Note: the PDK is modified. The flow below ran on IHP SG13G2 with a modified .lib file, in which the cells' delays, pin capacitances and power were randomly rescaled. The results are therefore not those of the original IHP SG13G2. The other PDK files (.lef, .gds, wire RC) are unchanged.

[src/rtl/planificador_rr_vc_if.sv]
// Bus between the VC scheduler and its input/output FIFOs.
// master = scheduler side, slave = FIFO side.
interface planificador_rr_vc_if #(
  parameter int DATA_W = 8,
  parameter int DEST_W = 4
);
  logic [3:0]          in_empty;
  logic [4*DATA_W-1:0] in_data;
  logic [4*DEST_W-1:0] in_dest;
  logic [3:0]          in_pop;
  logic [3:0]          out_almost_full;
  logic [3:0]          out_push;
  logic [DATA_W-1:0]   out_data;
  logic [DEST_W-1:0]   out_dest;

  modport master (
    input  in_empty, in_data, in_dest, out_almost_full,
    output in_pop, out_push, out_data, out_dest
  );

  modport slave (
    output in_empty, in_data, in_dest, out_almost_full,
    input  in_pop, out_push, out_data, out_dest
  );
endinterface

[src/rtl/planificador_rr_vc.sv]
// Round-robin scheduler from 4 show-ahead input FIFOs to 4 output FIFOs,
// with a bounded burst per owner and 1-cycle pop-to-push latency.
module planificador_rr_vc #(
  parameter int DATA_W = 8,
  parameter int DEST_W = 4,
  parameter int BURST  = 4
) (
  input  logic                  clk,
  input  logic                  reset_L,
  input  logic                  enable,
  output logic                  busy,
  planificador_rr_vc_if.master  bus
);

  typedef enum logic {IDLE, GRANT} state_t;

  state_t            state;
  logic [1:0]        owner;
  logic [1:0]        rr_ptr;
  logic [3:0]        burst_cnt;

  logic [DATA_W-1:0] data_arr [4];
  logic [DEST_W-1:0] dest_arr [4];
  logic [3:0]        req;
  logic              cont;
  logic              gnt_valid;
  logic [1:0]        gnt_idx;
  logic [1:0]        idx;

  always_comb begin
    for (int unsigned i = 0; i < 4; i++) begin
      data_arr[i] = bus.in_data[i*DATA_W +: DATA_W];
      dest_arr[i] = bus.in_dest[i*DEST_W +: DEST_W];
      req[i]      = !bus.in_empty[i] && !bus.out_almost_full[dest_arr[i][1:0]] && enable;
    end
  end

  // Rotation scans the three other inputs first; the owner only keeps the
  // grant (with a fresh burst) when nobody else is requesting.
  always_comb begin
    gnt_valid = 1'b0;
    gnt_idx   = '0;
    idx       = '0;
    cont      = (state == GRANT) && req[owner] && (burst_cnt < 4'(BURST));
    if (state == IDLE) begin
      for (int unsigned k = 0; k < 4; k++) begin
        idx = rr_ptr + 2'(k);
        if (req[idx] && !gnt_valid) begin
          gnt_valid = 1'b1;
          gnt_idx   = idx;
        end
      end
    end else if (cont) begin
      gnt_valid = 1'b1;
      gnt_idx   = owner;
    end else begin
      for (int unsigned k = 1; k < 4; k++) begin
        idx = owner + 2'(k);
        if (req[idx] && !gnt_valid) begin
          gnt_valid = 1'b1;
          gnt_idx   = idx;
        end
      end
      if (!gnt_valid && req[owner]) begin
        gnt_valid = 1'b1;
        gnt_idx   = owner;
      end
    end
  end

  assign bus.in_pop = (gnt_valid && reset_L) ? (4'b0001 << gnt_idx) : '0;

  always_ff @(posedge clk) begin
    if (!reset_L) begin
      state        <= IDLE;
      owner        <= '0;
      rr_ptr       <= '0;
      burst_cnt    <= '0;
      busy         <= 1'b0;
      bus.out_push <= '0;
      bus.out_data <= '0;
      bus.out_dest <= '0;
    end else begin
      bus.out_push <= gnt_valid ? (4'b0001 << dest_arr[gnt_idx][1:0]) : '0;
      if (gnt_valid) begin
        bus.out_data <= data_arr[gnt_idx];
        bus.out_dest <= dest_arr[gnt_idx];
      end
      if (state == GRANT && !cont)
        rr_ptr <= owner + 2'd1;
      if (gnt_valid) begin
        state     <= GRANT;
        busy      <= 1'b1;
        owner     <= gnt_idx;
        burst_cnt <= cont ? burst_cnt + 4'd1 : 4'd1;
      end else begin
        state     <= IDLE;
        busy      <= 1'b0;
      end
    end
  end

endmodule
[src/flat_wrapper.sv]
// flat-port wrapper written by rule: the top's interface ports become plain ports
module planificador_rr_vc_flat 
#(
  parameter int DATA_W = 8,
  parameter int DEST_W = 4,
  parameter int BURST  = 4
)
  (clk, reset_L, enable, busy, bus_in_empty, bus_in_data, bus_in_dest, bus_out_almost_full, bus_in_pop, bus_out_push, bus_out_data, bus_out_dest);
  planificador_rr_vc_if #(.DATA_W(DATA_W), .DEST_W(DEST_W)) bus_i ();
  input  logic clk;
  input  logic reset_L;
  input  logic enable;
  output logic busy;
  input wire logic [$bits(bus_i.in_empty)-1:0] bus_in_empty;
  input wire logic [$bits(bus_i.in_data)-1:0] bus_in_data;
  input wire logic [$bits(bus_i.in_dest)-1:0] bus_in_dest;
  input wire logic [$bits(bus_i.out_almost_full)-1:0] bus_out_almost_full;
  output wire logic [$bits(bus_i.in_pop)-1:0] bus_in_pop;
  output wire logic [$bits(bus_i.out_push)-1:0] bus_out_push;
  output wire logic [$bits(bus_i.out_data)-1:0] bus_out_data;
  output wire logic [$bits(bus_i.out_dest)-1:0] bus_out_dest;
  assign bus_i.in_empty = bus_in_empty;
  assign bus_i.in_data = bus_in_data;
  assign bus_i.in_dest = bus_in_dest;
  assign bus_i.out_almost_full = bus_out_almost_full;
  assign bus_in_pop = bus_i.in_pop;
  assign bus_out_push = bus_i.out_push;
  assign bus_out_data = bus_i.out_data;
  assign bus_out_dest = bus_i.out_dest;
  planificador_rr_vc #(.DATA_W(DATA_W), .DEST_W(DEST_W), .BURST(BURST)) u_core (.clk(clk), .reset_L(reset_L), .enable(enable), .busy(busy), .bus(bus_i));
endmodule
[config.mk]
export PLATFORM = ihp-sg13g2
export DESIGN_NAME = planificador_rr_vc_flat
export DESIGN_NICKNAME = d
export VERILOG_FILES = /design/src/rtl/planificador_rr_vc_if.sv /design/src/rtl/planificador_rr_vc.sv /design/src/flat_wrapper.sv
export SDC_FILE = /design/constraint.sdc
export NUM_CORES = 1
export LEC_CHECK = 0
export BUFFER_PORTS_ARGS = -buffer_cell sg13g2_buf_4
export CORE_MARGIN = 20
export CORE_UTILIZATION = 30
export CTS_CLUSTER_SIZE = 4
export DETAILED_ROUTE_END_ITERATION = 10
export LIB_FILES = /design/modified/sg13g2_stdcell_typ_1p20V_25C.lib
export PLACE_DENSITY = 0.55
export SYNTH_ARGS = -nofsm -noshare
export SYNTH_HDL_FRONTEND = slang
export SYNTH_SLANG_ARGS = --single-unit
[constraint.sdc]
create_clock -name clk -period 3.25 [get_ports clk]
set_clock_uncertainty 0.2 [all_clocks]
set_input_delay 0.1625 -clock clk [delete_from_list [all_inputs] [get_ports clk]]
set_output_delay 0.1625 -clock clk [all_outputs]
set_load 0.02 [all_outputs]
[ihp-sg13g2_excerpts/config.mk]
# Excerpt of ihp-sg13g2/config.mk
# The design's config.mk overrides what is set with ?=.
export DONT_USE_CELLS += \
sg13g2_lgcp_1 \
sg13g2_sighold \
sg13g2_slgcp_1 \
sg13g2_dfrbp_2
export IO_PLACER_V ?= Metal2
export IO_PLACER_H ?= Metal3
export CORE_MARGIN ?= 17.5
export PLACE_DENSITY ?= 0.65
export MIN_ROUTING_LAYER    ?= Metal2
export MAX_ROUTING_LAYER    ?= Metal5
[ihp-sg13g2_excerpts/tech.lef]
# Excerpt of ihp-sg13g2/lef/sg13g2_tech.lef
LAYER Metal2
  TYPE ROUTING ;
  DIRECTION VERTICAL ;
  PITCH 0.48 ;
  WIDTH 0.20 ;
END Metal2
LAYER Metal3
  TYPE ROUTING ;
  DIRECTION HORIZONTAL ;
  PITCH 0.42 ;
  WIDTH 0.20 ;
END Metal3
LAYER Metal4
  TYPE ROUTING ;
  DIRECTION VERTICAL ;
  PITCH 0.48 ;
  WIDTH 0.20 ;
END Metal4
LAYER Metal5
  TYPE ROUTING ;
  DIRECTION HORIZONTAL ;
  PITCH 0.42 ;
  WIDTH 0.20 ;
END Metal5
# Excerpt of ihp-sg13g2/lef/sg13g2_stdcell.lef
SITE CoreSite
  CLASS CORE ;
  SIZE 0.48 BY 3.78 ;
END CoreSite
[ihp-sg13g2_excerpts/setRC.tcl]
# Excerpt of ihp-sg13g2/setRC.tcl
# kohm/um and pF/um, for estimates until the routed wires are extracted.
set_layer_rc -layer Metal2 -resistance 2.53519E-03 -capacitance 1.69121E-04
set_layer_rc -layer Metal3 -resistance 1.54329E-03 -capacitance 1.82832E-04
set_layer_rc -layer Metal4 -resistance 6.31424E-04 -capacitance 1.66454E-04
set_layer_rc -layer Metal5 -resistance 6.84051E-04 -capacitance 8.57431E-05
set_wire_rc -signal -resistance 2.07259E-03 -capacitance 1.73072E-04
set_wire_rc -clock -resistance 2.48603E-03 -capacitance 1.44812E-04
[ihp-sg13g2_excerpts/modified/cells.lib]
/* modified .lib (not the original values) */
/* Excerpt of the modified library that the flow read. It holds, for a selection of cell families,
   the type with the most instances after synthesis (run 1). Some cells of the worst setup path
   after synthesis (run 1) are included. Delay tables are given for some arcs of that path, cut to
   the rows and columns near its slews and loads. Where several tables fit an arc's edges, the
   slowest sets its delay; tables that set no delay on this path are left out. The other tables are
   samples, cut to their first index points. Other cells, attributes and tables are omitted. */
/* /design/modified/sg13g2_stdcell_typ_1p20V_25C.lib (modified) */
library (sg13g2_stdcell_typ_1p20V_25C) {
  delay_model : table_lookup;
  capacitive_load_unit (1,pf);
  leakage_power_unit : "1pW";
  time_unit : "1ns";
  voltage_unit : "1V";
  nom_voltage : 1.2;
  power_lut_template (POWER_7x7ds1) {
    variable_1 : input_transition_time;
    variable_2 : total_output_net_capacitance;
  }
  lu_table_template (TIMING_DELAY_7x7ds1) {
    variable_1 : input_net_transition;
    variable_2 : total_output_net_capacitance;
  }
  power_lut_template (passive_POWER_7x1ds1) {
    variable_1 : input_transition_time;
  }
  cell (sg13g2_a221oi_1) {
    area : 14.5152;
    pin (Y) {
      direction : "output";
      function : "!((A1*A2)+(B1*B2)+C1)";
      max_capacitance : 0.3;
      timing () {
        related_pin : "A1";
        timing_sense : negative_unate;
        timing_type : combinational;
        when : "(A2 * B1 * !B2 * !C1)";
        cell_rise (TIMING_DELAY_7x7ds1) {
          index_1 ("0.0186, 0.0966, 0.174");
          index_2 ("0.001, 0.0234");
          values ( \
            "0.129216, 0.371893", \
            "0.163516, 0.408738", \
            "0.187321, 0.436511" \
          );
        }
      }
    }
    pin (A1) {
      direction : "input";
      capacitance : 0.00269956;
    }
    pin (A2) {
      direction : "input";
      capacitance : 0.00273225;
    }
    pin (B1) {
      direction : "input";
      capacitance : 0.00266132;
    }
    pin (B2) {
      direction : "input";
      capacitance : 0.00274874;
    }
    pin (C1) {
      direction : "input";
      capacitance : 0.00259887;
    }
  }
  cell (sg13g2_a22oi_1) {
    area : 10.8486;
    cell_leakage_power : 258.289;
    pin (Y) {
      direction : "output";
      function : "!((A1*A2)+(B1*B2))";
      max_capacitance : 0.3;
    }
    pin (A1) {
      direction : "input";
      capacitance : 0.00282429;
    }
    pin (A2) {
      direction : "input";
      capacitance : 0.00281708;
    }
    pin (B1) {
      direction : "input";
      capacitance : 0.00276446;
    }
    pin (B2) {
      direction : "input";
      capacitance : 0.002744;
    }
  }
  cell (sg13g2_and2_1) {
    area : 9.072;
    cell_leakage_power : 199.535;
    pin (X) {
      direction : "output";
      function : "(A*B)";
      max_capacitance : 0.3;
      timing () {
        related_pin : "A";
        timing_sense : positive_unate;
        timing_type : combinational;
        cell_rise (TIMING_DELAY_7x7ds1) {
          index_1 ("0.0186, 0.0966");
          index_2 ("0.001, 0.0234, 0.039");
          values ( \
            "0.0762421, 0.155344, 0.205603", \
            "0.11326, 0.193482, 0.243653" \
          );
        }
      }
    }
    pin (A) {
      direction : "input";
      capacitance : 0.00251713;
    }
    pin (B) {
      direction : "input";
      capacitance : 0.00251076;
    }
  }
  cell (sg13g2_buf_1) {
    area : 7.2576;
    cell_leakage_power : 135.69;
    pin (X) {
      direction : "output";
      function : "A";
      max_capacitance : 0.3;
    }
    pin (A) {
      direction : "input";
      capacitance : 0.00242183;
    }
  }
  cell (sg13g2_buf_2) {
    area : 9.072;
    pin (X) {
      direction : "output";
      function : "A";
      max_capacitance : 0.6;
      timing () {
        related_pin : "A";
        timing_sense : positive_unate;
        timing_type : combinational;
        cell_rise (TIMING_DELAY_7x7ds1) {
          index_1 ("0.0966, 0.174");
          index_2 ("0.001, 0.0468");
          values ( \
            "0.0907031, 0.159781", \
            "0.114201, 0.184716" \
          );
        }
      }
    }
    pin (A) {
      direction : "input";
      capacitance : 0.00280261;
    }
  }
  cell (sg13g2_dfrbpq_1) {
    area : 48.9888;
    cell_leakage_power : 587.093;
    pin (Q) {
      direction : "output";
      function : "IQ";
      max_capacitance : 0.3;
      timing () {
        related_pin : "CLK";
        timing_sense : non_unate;
        timing_type : rising_edge;
        cell_rise (TIMING_DELAY_7x7ds1) {
          index_1 ("0.0186, 0.0966");
          index_2 ("0.001, 0.0234, 0.039");
          values ( \
            "0.142244, 0.201616, 0.241034", \
            "0.176434, 0.236329, 0.275852" \
          );
        }
      }
    }
    pin (CLK) {
      direction : "input";
      capacitance : 0.00296356;
      internal_power () {
        rise_power (passive_POWER_7x1ds1) {
          index_1 ("0.0186, 0.0966, 0.174");
          values ( \
            "0.0133666, 0.0128992, 0.0129311" \
          );
        }
      }
    }
    pin (D) {
      direction : "input";
      capacitance : 0.00151899;
    }
    pin (RESET_B) {
      direction : "input";
      capacitance : 0.00544273;
    }
    ff (IQ,IQN) {
      clear : "RESET_B'";
      clocked_on : "CLK";
      next_state : "D";
    }
  }
  cell (sg13g2_inv_1) {
    area : 5.4432;
    cell_leakage_power : 70.5636;
    pin (Y) {
      direction : "output";
      function : "!(A)";
      max_capacitance : 0.3;
      timing () {
        related_pin : "A";
        timing_sense : negative_unate;
        timing_type : combinational;
        cell_rise (TIMING_DELAY_7x7ds1) {
          index_1 ("0.0186, 0.0966, 0.174");
          index_2 ("0.001, 0.0234");
          values ( \
            "0.0329035, 0.135835", \
            "0.0637334, 0.203806", \
            "0.0791349, 0.257648" \
          );
        }
      }
    }
    pin (A) {
      direction : "input";
      capacitance : 0.00272408;
    }
  }
  cell (sg13g2_mux2_1) {
    area : 18.144;
    cell_leakage_power : 285.753;
    pin (X) {
      direction : "output";
      function : "(!S*A0)+(S*A1)";
      max_capacitance : 0.3;
      internal_power () {
        related_pin : "S";
        rise_power (POWER_7x7ds1) {
          index_1 ("0.0186, 0.0966, 0.174");
          index_2 ("0.001, 0.0234, 0.039");
          values ( \
            "0.0111644, 0.0116326, 0.0116664", \
            "0.0110521, 0.0114965, 0.0115683", \
            "0.0110137, 0.011371, 0.0114468" \
          );
        }
      }
    }
    pin (A0) {
      direction : "input";
      capacitance : 0.00275274;
    }
    pin (A1) {
      direction : "input";
      capacitance : 0.00285576;
    }
    pin (S) {
      direction : "input";
      capacitance : 0.00499981;
    }
  }
  cell (sg13g2_mux4_1) {
    area : 38.1024;
    pin (X) {
      direction : "output";
      function : "(A0*(!S0*!S1))+(A1*(S0*!S1))+(A2*(!S0*S1))+(A3*(S0*S1))";
      max_capacitance : 0.3;
      timing () {
        related_pin : "A3";
        timing_sense : positive_unate;
        timing_type : combinational;
        cell_rise (TIMING_DELAY_7x7ds1) {
          index_1 ("0.0966, 0.174, 0.3294");
          index_2 ("0.001, 0.0234");
          values ( \
            "0.264485, 0.386965", \
            "0.308019, 0.431856", \
            "0.377294, 0.505368" \
          );
        }
      }
    }
    pin (A0) {
      direction : "input";
      capacitance : 0.00275458;
    }
    pin (A1) {
      direction : "input";
      capacitance : 0.00273214;
    }
    pin (A2) {
      direction : "input";
      capacitance : 0.00275324;
    }
    pin (A3) {
      direction : "input";
      capacitance : 0.00281438;
    }
    pin (S0) {
      direction : "input";
      capacitance : 0.00816629;
    }
    pin (S1) {
      direction : "input";
      capacitance : 0.00496787;
    }
  }
  cell (sg13g2_nand2_1) {
    area : 7.2576;
    cell_leakage_power : 115.369;
    pin (Y) {
      direction : "output";
      function : "!(A*B)";
      max_capacitance : 0.3;
      timing () {
        related_pin : "B";
        timing_sense : negative_unate;
        timing_type : combinational;
        cell_rise (TIMING_DELAY_7x7ds1) {
          index_1 ("0.0186, 0.0966");
          index_2 ("0.001, 0.0234");
          values ( \
            "0.0378651, 0.129039", \
            "0.0746983, 0.190866" \
          );
        }
      }
    }
    pin (A) {
      direction : "input";
      capacitance : 0.00268391;
    }
    pin (B) {
      direction : "input";
      capacitance : 0.00276965;
    }
  }
  cell (sg13g2_nor2_1) {
    area : 7.2576;
    cell_leakage_power : 148.433;
    pin (Y) {
      direction : "output";
      function : "!(A+B)";
      max_capacitance : 0.3;
      timing () {
        related_pin : "A";
        timing_sense : negative_unate;
        timing_type : combinational;
        cell_rise (TIMING_DELAY_7x7ds1) {
          index_1 ("0.0186, 0.0966, 0.174");
          index_2 ("0.001, 0.0234");
          values ( \
            "0.0406895, 0.167729", \
            "0.0636423, 0.197919", \
            "0.076114, 0.22426" \
          );
        }
      }
    }
    pin (A) {
      direction : "input";
      capacitance : 0.00316231;
    }
    pin (B) {
      direction : "input";
      capacitance : 0.00303582;
    }
  }
  cell (sg13g2_o21ai_1) {
    area : 9.072;
    cell_leakage_power : 135.505;
    pin (Y) {
      direction : "output";
      function : "!((A1+A2)*B1)";
      max_capacitance : 0.3;
      timing () {
        related_pin : "A1";
        timing_sense : negative_unate;
        timing_type : combinational;
        cell_rise (TIMING_DELAY_7x7ds1) {
          index_1 ("0.0186, 0.0966");
          index_2 ("0.001, 0.0234, 0.039");
          values ( \
            "0.0995938, 0.333204, 0.493166", \
            "0.142069, 0.381488, 0.541871" \
          );
        }
      }
      internal_power () {
        related_pin : "B1";
        rise_power (POWER_7x7ds1) {
          index_1 ("0.0186, 0.0966");
          index_2 ("0.001, 0.0234");
          values ( \
            "0.00124282, 0.0016197", \
            "0.00113027, 0.00144649" \
          );
        }
      }
    }
    pin (A1) {
      direction : "input";
      capacitance : 0.00337155;
    }
    pin (A2) {
      direction : "input";
      capacitance : 0.0033406;
    }
    pin (B1) {
      direction : "input";
      capacitance : 0.00320963;
    }
  }
  cell (sg13g2_or4_1) {
    area : 14.5152;
    cell_leakage_power : 151.413;
    pin (X) {
      direction : "output";
      function : "(A+B+C+D)";
      max_capacitance : 0.3;
      timing () {
        related_pin : "C";
        timing_sense : positive_unate;
        timing_type : combinational;
        cell_fall (TIMING_DELAY_7x7ds1) {
          index_1 ("0.0186, 0.0966, 0.174");
          index_2 ("0.001, 0.0234");
          values ( \
            "0.262656, 0.399546", \
            "0.303147, 0.441046", \
            "0.336905, 0.476154" \
          );
        }
      }
    }
    pin (A) {
      direction : "input";
      capacitance : 0.00217379;
    }
    pin (B) {
      direction : "input";
      capacitance : 0.00209761;
    }
    pin (C) {
      direction : "input";
      capacitance : 0.00207009;
    }
    pin (D) {
      direction : "input";
      capacitance : 0.00200112;
    }
  }
  cell (sg13g2_tiehi) {
    area : 7.2576;
    cell_leakage_power : 121.358;
    pin (L_HI) {
      direction : "output";
      function : "1";
    }
  }
  cell (sg13g2_xnor2_1) {
    area : 14.5152;
    cell_leakage_power : 399.272;
    pin (Y) {
      direction : "output";
      function : "!(A^B)";
      max_capacitance : 0.3;
      timing () {
        related_pin : "A";
        timing_sense : non_unate;
        timing_type : combinational;
        cell_rise (TIMING_DELAY_7x7ds1) {
          index_1 ("0.0186, 0.0966, 0.174");
          index_2 ("0.001, 0.0234, 0.039");
          values ( \
            "0.0549401, 0.188279, 0.27911", \
            "0.0827572, 0.220769, 0.311968", \
            "0.100038, 0.248831, 0.340817" \
          );
        }
      }
    }
    pin (A) {
      direction : "input";
      capacitance : 0.00410391;
    }
    pin (B) {
      direction : "input";
      capacitance : 0.00371447;
    }
  }
}
(results with the modified .lib)
After elaboration in Yosys (flattened, before gate mapping)
Index checks and enable logic that the tools add are counted.

Add/sub/neg operators: 7. Multiply operators: 0. Div/mod/pow operators: 0. Magnitude comparators: 14. Eq/ne operators: 0. Shift operators: 2. Mux-type cells: 62. Bitwise logic cells: 1. Reduce and logical (&&, ||, !) cells: 34.

Operators with widths (number): 2-bit by 3-bit less-than comparator with 1-bit output (second input constant) (12); 1-bit two-way mux (32); 1-bit binary-select mux with 2-bit select (12); 2-bit two-way mux (10); 1-bit logical AND (18); 8-bit binary-select mux with 2-bit select (1); 4-bit two-way mux (4); 8-bit two-way mux (2); 1-bit logical NOT (15); 2-bit adder (second input constant) (4); 4-bit binary-select mux with 2-bit select (1); 1-bit by 2-bit left shift with 4-bit output (first input constant) (2); 2-bit by 1-bit adder with 2-bit output (second input constant) (2); 4-bit by 1-bit adder with 4-bit output (second input constant) (1); 4-bit by 3-bit less-than comparator with 1-bit output (second input constant) (1); 3-bit greater-or-equal comparator (second input constant) (1); 2-bit inverter with 3-bit output (1); 2-bit AND reduction (1).

Register bits after elaboration: 25. Bits in latches: 0. Bits in writable memories: 0. Bits in read-only memories: 0. Bits of input ports: 59. Output and inout port bits: 21. Word-level logic and storage cells: 127. Memories: 0.

Longest topological paths before layout
Gate-level depths: netlist (run 1).

Word-level depth: 31. Gate-level depth with buffers: 12. Mapped depth without buffers: 10.

Worst setup path before layout (run 1)
Ideal clock, no wire load.

Path type: input port to flip-flop. Start: input port bus_in_dest[12]. End: register u_core.bus.out_push[0] (netlist name). Setup time: 0.113 ns. Data arrival time: 2.189 ns. Data required time: 2.937 ns. Slack: 0.748 ns. Cell stages on the path: 10. Path buffers: 1. Cell sequence: mux2_1 -> or3_2 -> nand2_2 -> mux4_1 -> a21oi_2 -> a221oi_1 -> buf_2 -> mux2_2 -> or4_1 -> nand2_1.

Cells in the longest elaborated chain, start to end: 30. Elaborated cells between the ends (all ways): 70. Classes of those cells: shift: 1; mux: 50; bitwise: 1; reduce/logical: 18.

RTL lines: from (decl) (RTL line flat_wrapper.sv:16) `input wire logic [$bits(bus_i.in_dest)-1:0] bus_in_dest;`; 1-bit binary-select mux with 2-bit select (RTL line planificador_rr_vc.sv:34) `req[i] = !bus.in_empty[i] && !bus.out_almost_full[dest_arr[i][1:0]] && enable;`; 1-bit two-way mux (implied by the code) (RTL line planificador_rr_vc.sv:34); 1-bit logical NOT (RTL line planificador_rr_vc.sv:34); 1-bit logical AND (2 in series) (RTL line planificador_rr_vc.sv:34); 1-bit binary-select mux with 2-bit select (RTL line planificador_rr_vc.sv:59) `if (req[idx] && !gnt_valid) begin`; 1-bit two-way mux (implied by the code) (RTL line planificador_rr_vc.sv:59); 1-bit two-way mux (RTL line planificador_rr_vc.sv:59); 1-bit two-way mux (RTL line planificador_rr_vc.sv:53) `end else if (cont) begin`; (+12 left out); 1-bit logical AND (RTL line planificador_rr_vc.sv:64) `if (!gnt_valid && req[owner]) begin`; 2-bit two-way mux (RTL line planificador_rr_vc.sv:64); 2-bit two-way mux (RTL line planificador_rr_vc.sv:53); 2-bit two-way mux (RTL line planificador_rr_vc.sv:45) `if (state == IDLE) begin`; 2-bit inverter with 3-bit output (implied by the code) (RTL line planificador_rr_vc.sv:84) `bus.out_push <= gnt_valid ? (4'b0001 << dest_arr[gnt_idx][1:0]) : '0;`; 4-bit binary-select mux with 2-bit select (RTL line planificador_rr_vc.sv:84); 4-bit two-way mux (implied by the code) (2 in series) (RTL line planificador_rr_vc.sv:84); 1-bit by 2-bit left shift with 4-bit output (RTL line planificador_rr_vc.sv:84).

Several ways; a longest one is shown, not always the timed one. The select of a mux whose other input is x is not followed. A chain may end at the register's enable or synchronous reset.

Worst setup path after layout (run 1)
Start: input port bus_in_dest[12]. End: register u_core.bus.out_dest[3] (netlist name).

Cells in the longest elaborated chain, start to end: 29. Elaborated cells between the ends (all ways): 68. Classes of those cells: mux: 50; bitwise: 1; reduce/logical: 17.

RTL lines: 1-bit binary-select mux with 2-bit select * (RTL line planificador_rr_vc.sv:34); 1-bit two-way mux (implied by the code) * (RTL line planificador_rr_vc.sv:34); 1-bit logical NOT * (RTL line planificador_rr_vc.sv:34); 1-bit logical AND * (2 in series) (RTL line planificador_rr_vc.sv:34); 1-bit binary-select mux with 2-bit select (RTL line planificador_rr_vc.sv:59); 1-bit two-way mux (implied by the code) (RTL line planificador_rr_vc.sv:59); 1-bit two-way mux (RTL line planificador_rr_vc.sv:59); 1-bit two-way mux (RTL line planificador_rr_vc.sv:53); (+11 left out); 1-bit logical NOT (RTL line planificador_rr_vc.sv:64); 1-bit logical AND (RTL line planificador_rr_vc.sv:64); 2-bit two-way mux (RTL line planificador_rr_vc.sv:64); 2-bit two-way mux (RTL line planificador_rr_vc.sv:53); 2-bit two-way mux (RTL line planificador_rr_vc.sv:45); 2-bit inverter with 3-bit output (implied by the code) (RTL line planificador_rr_vc.sv:87) `bus.out_dest <= dest_arr[gnt_idx];`; 4-bit binary-select mux with 2-bit select (RTL line planificador_rr_vc.sv:87); 4-bit two-way mux (2 in series).

Mark *: on every way between the ends. The rest lies on a longest branch, timed or not. The select of a mux whose other input is x is not followed.

Cells and area after synthesis (run 1), for the excerpt's cell types
Cells by type: mux2_1 (number 32, area of all instances 580.6 um2); inv_1 (number 25, area of all instances 136.1 um2); dfrbpq_1 (number 24, area of all instances 1175.7 um2); o21ai_1 (number 22, area of all instances 199.6 um2); nand2_1 (number 15, area of all instances 108.9 um2); a22oi_1 (number 13, area of all instances 141.0 um2); nor2_1 (number 9, area of all instances 65.3 um2); a221oi_1 (number 7, area of all instances 101.6 um2); and2_1 (number 7, area of all instances 63.5 um2); buf_1 (number 5, area of all instances 36.3 um2); or4_1 (number 2, area of all instances 29.0 um2); mux4_1 (number 1, area of all instances 38.1 um2); xnor2_1 (number 1, area of all instances 14.5 um2); buf_2 (number 1, area of all instances 9.1 um2); tiehi (number 1, area of all instances 7.3 um2); other types (18) (number 66, area of all instances 720.3 um2); total (number 231, area of all instances 3426.9 um2).

Slew, load and delay along the worst setup path after synthesis (run 1)
Ideal clock, no wire load.

Path type: input port to flip-flop. Input arrival: 0.1625 ns.

Arc by arc: mux2_1 (pins S -> X, edges rise -> fall, input transition 0.0000 ns, output load 0.0049 pF, arc delay 0.2159 ns, output arrival 0.3784 ns); or3_2 (pins C -> X, edges fall -> fall, input transition 0.0608 ns, output load 0.0129 pF, arc delay 0.2953 ns, output arrival 0.6737 ns); nand2_2 (pins B -> Y, edges fall -> rise, input transition 0.0893 ns, output load 0.0142 pF, arc delay 0.1007 ns, output arrival 0.7745 ns); mux4_1 (pins A3 -> X, edges rise -> rise, input transition 0.1124 ns, output load 0.0082 pF, arc delay 0.3127 ns, output arrival 1.0872 ns); a21oi_2 (pins A2 -> Y, edges rise -> fall, input transition 0.0844 ns, output load 0.0161 pF, arc delay 0.1198 ns, output arrival 1.2070 ns); a221oi_1 (pins A1 -> Y, edges fall -> rise, input transition 0.0857 ns, output load 0.0028 pF, arc delay 0.1789 ns, output arrival 1.3860 ns); buf_2 (pins A -> X, edges rise -> rise, input transition 0.1295 ns, output load 0.0235 pF, arc delay 0.1350 ns, output arrival 1.5210 ns); mux2_2 (pins S -> X, edges rise -> fall, input transition 0.0601 ns, output load 0.0133 pF, arc delay 0.3023 ns, output arrival 1.8232 ns); or4_1 (pins C -> X, edges fall -> fall, input transition 0.0786 ns, output load 0.0027 pF, arc delay 0.3040 ns, output arrival 2.1272 ns); nand2_1 (pins B -> Y, edges fall -> rise, input transition 0.0650 ns, output load 0.0015 pF, arc delay 0.0622 ns, output arrival 2.1894 ns).

Data arrival time: 2.1894 ns. Data required time: 2.9370 ns. Slack: 0.7475 ns.

(results with the modified .lib)
==> results.py, run 1 <==
metrics = {
    "outcome": {
        "status": "completed",
    },
    "clock_tree": {
        "clock_latency_ps": 190,
        "ctsLongestPathBuffers": 2,
        "cts.sinks": 24,
        "numCtsBuffers": 5,
        "cts_resized": 0,
        "cts_hold_buf": 0,
        "cts_tree": "done",
        "postCtsSetupBuffers": 0,
        "path_clk_slew_ps": 40,
        "ctsRootBufferMaster": "buf_4",
        "h-tree-depth": 2,
    },
    "worst_hold_path": {
        "hp-start": "reset_L",
        "holdPathEnd": "u_core.busy",
        "min_path_cells": 3,
        "hp-class": "in -> reg",
    },
    "routing": {
        "routed.top_layer": "Metal4",
        "wl_metal2_um": 5420,
        "metal3_length_um": 3460,
        "antenna_left": 0,
        "drt_first_pass_iters": 4,
        "wl_metal4_um": 101,
        "avgViaCountPerCell": 5.57,
        "initialDrtViolationCount": 67,
        "vias": 1912,
        "wl_per_cell_um": 26.2,
        "totalWireLength_um": 8980,
        "drc": 0,
    },
    "synth": {
        "avgSynthCellArea_um2": 14.8,
        "synth.area.top_cells": "dfrbpq_1 (34%), mux2_1 (17%), o21ai_1 (5.8%)",
        "synth.distinct_cells": 33,
        "yosysTopAreaCellShare_pct": 34.3,
        "yosys.area.top_type": "dfrbpq_1",
        "ys_seq_area_share_pct": 34.3,
        "syn_inst": 231,
        "yosys_warnings": 1,
        "syn-cell-area_um2": 3430,
        "synth-seq-cells": 24,
    },
    "worst_setup_path": {
        "worstPathMaxFanout": 8,
        "r2r-start": "u_core.owner[0]",
        "worstSetupEndpointType": "register",
        "required_ps": 3110,
        "worstPathArrival_ps": 2810,
        "worstSetupPathType": "in -> reg",
        "r2r_slack_ps": 760,
        "worstSetupStartpointType": "input port",
        "worstReg2RegEnd": "u_core.bus.out_dest[3]",
        "ff2ff_path_depth": 9,
    },
    "sta": {
        "fin_ws_ps": 301,
        "finalSetupTns_ps": 0,
        "setup_viol": 0,
        "finalCritPeriodShare_pct": 90.7,
        "holdWs_ps": 61.7,
        "finalMaxSlewViolations": 0,
        "fmax_mhz": 339,
        "relSlewSlack_pct": 82.0,
        "hold_viol_final": 0,
        "period_needed_ps": 2950,
        "rsz0062_at_grt": "no",
        "fanout_violations": 0,
        "tightestPinTransition_ps": 451,
    },
    "place": {
        "hpwl_um": 7860,
        "pre_cts_ws_ps": 99.9,
        "port_buffers": 79,
        "place_area_um2": 4740,
        "globalplace.congestion": 0.501,
    },
    "floorplan": {
        "die_h_um": 147,
        "num_rows": 27,
        "tapCellCount": 0,
        "die_w_um": 147,
        "start_util_pct": 31.5,
        "core_area_um2": 10900,
        "fp.dieArea_um2": 21600,
        "pin_count": 80,
    },
    "finish": {
        "antenna_cells": 0,
        "fin_nets": 404,
        "stdcell_area_um2": 4810,
        "drive_gt1_share_pct": 26.8,
        "final_cell_mix": "buf_4 (84), mux2_1 (32), inv_1 (25), dfrbpq_1 (24), tiehi (24)",
        "final_common_cell": "buf_4",
        "areaGrowthSynthToFinish_pct": 40.3,
        "postLayoutCoreUtil_pct": 44.2,
    },
    "global_route": {
        "grt_overflow": 0,
        "grt_first_pass_wirelength_um": 14300,
        "grt_usage_pct": 5.79,
        "antenna_found_initial": 0,
        "grt_pass1_vias": 2107,
        "grt_max_degree": 9,
    },
    "power": {
        "power.density_nw_per_um2": 195,
        "peakVddDrop_mv": 4.79,
        "p_leak_uw": 0.793,
    },
    "run": {
        "drv_cap": 0,
    },
}
==> Yosys cell counts, drive strengths merged <==
library cell and instances:
or4 2, o21ai 22, xnor2 1, and2 7
inv 25, mux2 34, a221oi 7, mux4 1
nor2 9, and4 3, a21oi 15, or3 2
nor3 5, a21o 3, dfrbpq 24, nand2b 7
or2 2, nand2 17, a22oi 13, tiehi 1
nand4 3, and3 1, nor4 3, nor2b 6
buf 9, nand3 9
==> worst max-delay path: stages <==
cell and delay (ps):
buf_4 70, mux2_1 250, or3_2 330, nand2_2 120, mux4_1 360, a21oi_2 150, a221oi_1 440, buf_1 170
buf_1 200, mux2_1 310, a22oi_1 130, o21ai_1 110
==> cell type report <==
cell class                      instances  area [um2]
Clock buffer                            5        72.6
Fill cell                             692        6070
Inverter                               25         136
Multi-Input combinational cell        172        2000
Sequential cell                        24        1180
Tie cell                               24         174
Timing Repair Buffer                   93        1250
==> kinds of logic (layout without fill, tap and decap cells) <==
logic type                count (synthesis)  after routing  synth area share, %
xor gates and xnor gates                  1              1                0.424
AOI/OAI and AO/OA                        60             60                 18.3
and+or+nand+nor                          76             76                 20.4
muxes                                    35             35                 19.2
buffers and inverters                    34            123                 7.09
other                                     1             24                0.212
DFF                                      24             24                 34.3
==> state kept, by name, indices dropped and copies added, names as in the netlist <==
register and cells:
u_core.bus.out_dest 4, u_core.burst_cnt 3, u_core.bus.out_push 4, u_core.busy 1, u_core.rr_ptr 2, u_core.owner 2
u_core.bus.out_data 8
==> worst max-delay path by stage <==
stage                          startpoint                      to  slack (ps)
after floorplan           bus_in_dest[12]  u_core.bus.out_push[0]         750
after global placement             enable  u_core.bus.out_dest[3]         180
after detailed placement  bus_in_dest[12]  u_core.bus.out_dest[3]         100
after CTS                 bus_in_dest[12]  u_core.bus.out_dest[3]         300
after global routing               enable  u_core.bus.out_dest[3]           7
final                     bus_in_dest[12]  u_core.bus.out_dest[3]         300
==> power by group <==
part,switching (uW),internal [uW]
combinational,120,142
clock,65.3,50.6
sequential,16.8,541
==> routing by layer <==
| metal | track usage [%] | vias to the layer above |
|---|---|---|
| Metal1 | - | 1051 |
| Metal2 | 15.9 | 839 |
| Metal3 | 8.20 | 22 |
| Metal4 | 0 | 0 |
| Metal5 | 0 | - |
==> per-stage QoR <==
step,power [uW],instances
after CTS,947,343
after floorplan,726,254
after global routing,980,343
after detailed placement,829,338
final,937,343
after global placement,830,338
Note: power is estimated with default switching activity, not from simulation.
==> inputs of run 2 (changes only) <==
--- a/config.mk
+++ b/config.mk
@@ -12,6 +12,8 @@
 export DETAILED_ROUTE_END_ITERATION = 10
 export LIB_FILES = /design/modified/sg13g2_stdcell_typ_1p20V_25C.lib
 export PLACE_DENSITY = 0.55
+export REMOVE_ABC_BUFFERS = 1
+export SLEW_MARGIN = 20
 export SYNTH_ARGS = -nofsm -noshare
 export SYNTH_HDL_FRONTEND = slang
 export SYNTH_SLANG_ARGS = --single-unit
(results with the modified .lib)
==> results.py, run 2 (synthesis gave the netlist of run 1 again) <==
metrics = {
    "sta": {
        "finalCritPeriodShare_pct": 89.1,
        "fanout_violations": 0,
        "finalMaxSlewViolations": 0,
        "hold_viol_final": 0,
        "relSlewSlack_pct": 80.3,
        "period_needed_ps": 2900,
        "setup_viol": 0,
        "fin_ws_ps": 353,
        "finalSetupTns_ps": 0,
        "tightestPinTransition_ps": 494,
        "fmax_mhz": 345,
        "rsz0062_at_grt": "no",
    },
    "global_route": {
        "grt_usage_pct": 5.67,
        "grt_pass1_vias": 2116,
        "grt_max_degree": 9,
        "antenna_found_initial": 0,
        "grt_overflow": 0,
        "grt_first_pass_wirelength_um": 13900,
    },
    "finish": {
        "largest_register": "u_core.bus.out_data",
        "register_area_um2": 1180,
        "largest_reg_flops": 8,
        "multi_input_area_um2": 2000,
        "drive_gt1_share_pct": 26.5,
        "final_common_cell": "buf_4",
        "fin_nets": 404,
        "final_cells": 343,
        "top_regs": "u_core.bus.out_data x8, u_core.bus.out_dest x4, u_core.bus.out_push x4",
        "num-fill-cells": 706,
        "final_cell_mix": "buf_4 (84), mux2_1 (32), inv_1 (25), dfrbpq_1 (24), tiehi (24)",
        "areaGrowthSynthToFinish_pct": 40.3,
        "antenna_cells": 0,
    },
    "worst_setup_path": {
        "ff2ff_path_depth": 9,
        "worstSetupPathType": "in -> reg",
        "worstPathMaxFanout": 8,
        "crit_start": "bus_in_dest[12]",
        "worstSetupStartpointType": "input port",
        "required_ps": 3120,
        "worstSetupEndpointType": "register",
        "r2r_slack_ps": 850,
        "worstPathArrival_ps": 2760,
        "worstReg2RegEnd": "u_core.bus.out_data[0]",
        "r2r-start": "u_core.owner[0]",
    },
    "run": {
        "drv_cap": 0,
    },
    "floorplan": {
        "core_area_um2": 10900,
        "die_w_um": 147,
        "pin_count": 80,
        "tapCellCount": 0,
        "start_util_pct": 31.5,
        "fp.dieArea_um2": 21600,
        "num_rows": 27,
        "die_h_um": 147,
    },
    "routing": {
        "drt_first_pass_iters": 4,
        "antenna_left": 0,
        "drc": 0,
        "totalWireLength_um": 8960,
        "wl_per_cell_um": 26.1,
        "initialDrtViolationCount": 103,
        "vias": 1945,
        "avgViaCountPerCell": 5.67,
    },
    "place": {
        "globalplace.congestion": 0.487,
        "hpwl_um": 7770,
        "pre_cts_ws_ps": -3.21,
        "port_buffers": 79,
        "placedCellCount": 337,
    },
    "worst_hold_path": {
        "hp-start": "reset_L",
        "hp-class": "in -> reg",
        "holdPathEnd": "u_core.bus.out_dest[1]",
        "min_path_cells": 3,
    },
    "clock_tree": {
        "cts.sinks": 24,
        "ctsRootBufferMaster": "buf_4",
        "numCtsBuffers": 5,
        "h-tree-depth": 2,
        "ctsLongestPathBuffers": 2,
        "cts_tree": "done",
        "clock_latency_ps": 180,
        "path_clk_slew_ps": 40,
        "cts_hold_buf": 0,
    },
    "outcome": {
        "status": "completed",
    },
    "power": {
        "power.density_nw_per_um2": 195,
        "p_leak_uw": 0.790,
        "p_sw_share_pct": 21.5,
        "p_int_uw": 734,
        "pwr-share-seq_pct": 59.5,
        "peakVddDrop_mv": 1.91,
        "combPwrFrac_pct": 28.2,
        "p_sw_uw": 202,
        "power_frac_clock_pct": 12.2,
    },
}
==> run 2: changes by cell type in the layout (fill, tap and decap cells not counted) <==
cell,delta
buf_1,+1
buf_2,-1
==> run 2: how the worst max path moves through the flow <==
stage | end | slack, ps | cells past startpoint
after floorplan | u_core.bus.out_push[0] | -1090 | 9
after global placement | u_core.bus.out_data[0] | 60 | 12
after detailed placement | u_core.bus.out_data[0] | -3 | 12
after CTS | u_core.bus.out_data[0] | 170 | 12
after global routing | u_core.bus.out_data[6] | 120 | 12
final | u_core.bus.out_data[0] | 350 | 12
==> run 2: timing repair <==
action / CTS / global route
setup buffers: 0 / 1
setup endpoints to repair: 0 / 7
resized for setup: 0 / 0
==> run 2: layout make-up <==
cell class                 instances  area share [%]
timing repair buffer              93            26.0
multi-input combinational        172            41.6
tie                               24            3.62
sequential                        24            24.5
clock buffer                       5            1.51
inverter                          25            2.83
==> run 2: per-stage QoR <==
step	utilization [%]	area, um2	hold WS [ps]	total power (uW)
floorplan	-	3490	67.1	732
global placement	43.5	4730	83.4	830
detailed placement	43.5	4730	87.6	828
CTS	44.1	4800	51.0	944
global route	44.2	4810	75.2	978
finish	44.2	4810	47.6	936
==> run 2: critical path, stage by stage <==
cell	delay (ps)
buf_4	80
mux2_1	250
or3_2	330
nand2_2	130
mux4_1	370
a21oi_2	150
a221oi_1	300
buf_1	210
buf_1	230
mux2_1	320
a22oi_1	130
o21ai_1	100
==> run 2: power groups by stage <==
stage | clock (uW) | combinational (uW) | sequential (uW)
after floorplan | 0 | 155 | 577
after global placement | 0 | 265 | 564
after detailed placement | 0 | 264 | 564
after CTS | 120 | 266 | 558
after global routing | 130 | 289 | 560
final | 114 | 264 | 558
==> run 2: layer usage <==
metal	wire (um)	track usage, %	up-vias	share of wire [%]
Metal4	31	0	0	0.35
Metal2	5430	15.7	882	61
Metal5	0	0	-	0
Metal1	-	-	1053	-
Metal3	3500	7.94	10	39
==> inputs of run 3 (changes only) <==
--- a/config.mk
+++ b/config.mk
@@ -11,6 +11,7 @@
 export CTS_CLUSTER_SIZE = 4
 export DETAILED_ROUTE_END_ITERATION = 10
 export LIB_FILES = /design/modified/sg13g2_stdcell_typ_1p20V_25C.lib
+export MAX_ROUTING_LAYER = Metal4
 export PLACE_DENSITY = 0.55
 export REMOVE_ABC_BUFFERS = 1
 export SLEW_MARGIN = 20
(results with the modified .lib)
==> results.py, run 3 (synthesis gave the netlist of run 1 again) <==
metrics = {
    "outcome": {
        "status": "completed",
    },
    "routing": {
        "drc": 0,
        "vias": 1966,
        "wl_metal4_um": 90,
        "initialDrtViolationCount": 114,
        "wl_per_cell_um": 26.1,
        "avgViaCountPerCell": 5.73,
        "routed.top_layer": "Metal4",
        "wl_metal2_um": 5390,
        "totalWireLength_um": 8960,
        "drt_first_pass_iters": 4,
        "antenna_left": 0,
        "metal3_length_um": 3480,
    },
    "worst_setup_path": {
        "worst_path_max_delay_cell": "mux4_1",
        "crit_start": "bus_in_dest[12]",
        "required_ps": 3120,
        "worstPathMaxFanout": 8,
        "worstSetupEndpointType": "register",
        "worstSetupPathType": "in -> reg",
        "worstReg2RegEnd": "u_core.bus.out_data[0]",
        "r2r-start": "u_core.owner[0]",
        "endpoint": "u_core.bus.out_data[0]",
        "path_cells": "buf_4, mux2_1, or3_2, nand2_2, mux4_1, a21oi_2, a221oi_1, buf_1, buf_1, mux2_1, a22oi_1, o21ai_1",
        "ff2ff_path_depth": 9,
        "slowest_delay_ps": 370,
        "r2r_slack_ps": 850,
        "worstSetupStartpointType": "input port",
        "worstPathArrival_ps": 2760,
    },
    "run": {
        "drv_cap": 0,
    },
    "floorplan": {
        "die_h_um": 147,
        "pin_count": 80,
        "fp.dieArea_um2": 21600,
        "die_w_um": 147,
        "core_area_um2": 10900,
        "num_rows": 27,
        "tapCellCount": 0,
        "start_util_pct": 31.5,
    },
    "finish": {
        "largest_register": "u_core.bus.out_data",
        "drive_gt1_share_pct": 26.5,
        "final_cells": 343,
        "final_common_cell": "buf_4",
        "fin_nets": 404,
        "final_cell_mix": "buf_4 (84), mux2_1 (32), inv_1 (25), dfrbpq_1 (24), tiehi (24)",
        "largest_reg_flops": 8,
        "top_regs": "u_core.bus.out_data x8, u_core.bus.out_dest x4, u_core.bus.out_push x4",
        "areaGrowthSynthToFinish_pct": 40.3,
        "antenna_cells": 0,
        "stdcell_area_um2": 4810,
    },
    "power": {
        "peakVddDrop_mv": 1.90,
        "design_power_total_uw": 937,
        "power.density_nw_per_um2": 195,
        "p_leak_uw": 0.790,
    },
    "global_route": {
        "grt_max_degree": 9,
        "grt_pass1_vias": 2127,
        "grt_first_pass_wirelength_um": 13900,
        "antenna_found_initial": 0,
        "grt_overflow": 0,
        "grt_usage_pct": 7.89,
    },
    "sta": {
        "fanout_violations": 0,
        "relSlewSlack_pct": 78.8,
        "tightestPinTransition_ps": 532,
        "hold_viol_final": 0,
        "rsz0062_at_grt": "no",
        "finalMaxSlewViolations": 0,
        "finalCritPeriodShare_pct": 89.1,
        "period_needed_ps": 2890,
        "setup_viol": 0,
        "fmax_mhz": 345,
    },
    "clock_tree": {
        "clock_latency_ps": 180,
        "postCtsSetupBuffers": 0,
        "cts_resized": 0,
        "cts_tree": "done",
        "h-tree-depth": 2,
        "numCtsBuffers": 5,
        "cts_hold_buf": 0,
        "cts.sinks": 24,
        "path_clk_slew_ps": 40,
        "ctsRootBufferMaster": "buf_4",
        "ctsLongestPathBuffers": 2,
    },
    "worst_hold_path": {
        "hp-class": "in -> reg",
    },
    "place": {
        "placedCellCount": 337,
        "hpwl_um": 7770,
        "place_area_um2": 4730,
        "port_buffers": 79,
        "globalplace.congestion": 0.599,
    },
}
run 3: cell counts in the layout (fill, tap and decap cells not counted):
Identical to the previous run, type by type.
run 3: final cells by class:
cell class	count	area, um2
fill	706	6070
tie	24	174
timing repair buffer	93	1250
sequential	24	1180
clock buffer	5	72.6
inverter	25	136
multi-input combinational	172	2000
run 3: where the power goes:
group	switching (uW)	internal, uW	total, uW
clock network	63.5	50.6	115
logic	123	142	265
registers	16.0	541	557
total	202	734	937
run 3: how the worst min path moves through the flow:
stage,end,startpoint,cells past startpoint,slack (ps)
2_1_floorplan,u_core.burst_cnt[0],u_core.burst_cnt[0],2,70
3_3_place_gp,u_core.burst_cnt[0],u_core.burst_cnt[0],2,80
3_5_place_dp,u_core.burst_cnt[0],u_core.burst_cnt[0],2,90
4_1_cts,u_core.bus.out_dest[1],reset_L,3,50
5_1_grt,u_core.bus.out_dest[1],reset_L,3,80
6_report,u_core.bus.out_dest[1],reset_L,3,50
run 3: worst max-delay path: cells and delay by family:
kind,cells,cell delay (ps)
AOI/OAI and AO/OA,4,680
buffers and inverters,3,520
muxes,3,940
and+or+nand+nor,2,460
run 3: stage by stage:
step           util (%)  setup slack, ps  setup TNS [ps]  hold slack [ps]
2_1_floorplan         -            -1090          -15690             67.1
3_3_place_gp       43.5             63.2               0             83.4
3_5_place_dp       43.5            -3.21           -3.21             87.6
4_1_cts            44.1              167               0             51.0
5_1_grt            44.2              122               0             75.1
6_report           44.2              355               0             47.2
run 3: routing by layer:
| layer | GRT usage (%) | vias up |
|---|---|---|
| Metal1 | - | 1053 |
| Metal5 | - | - |
| Metal2 | 15.7 | 887 |
| Metal4 | 0 | 0 |
| Metal3 | 7.97 | 26 |
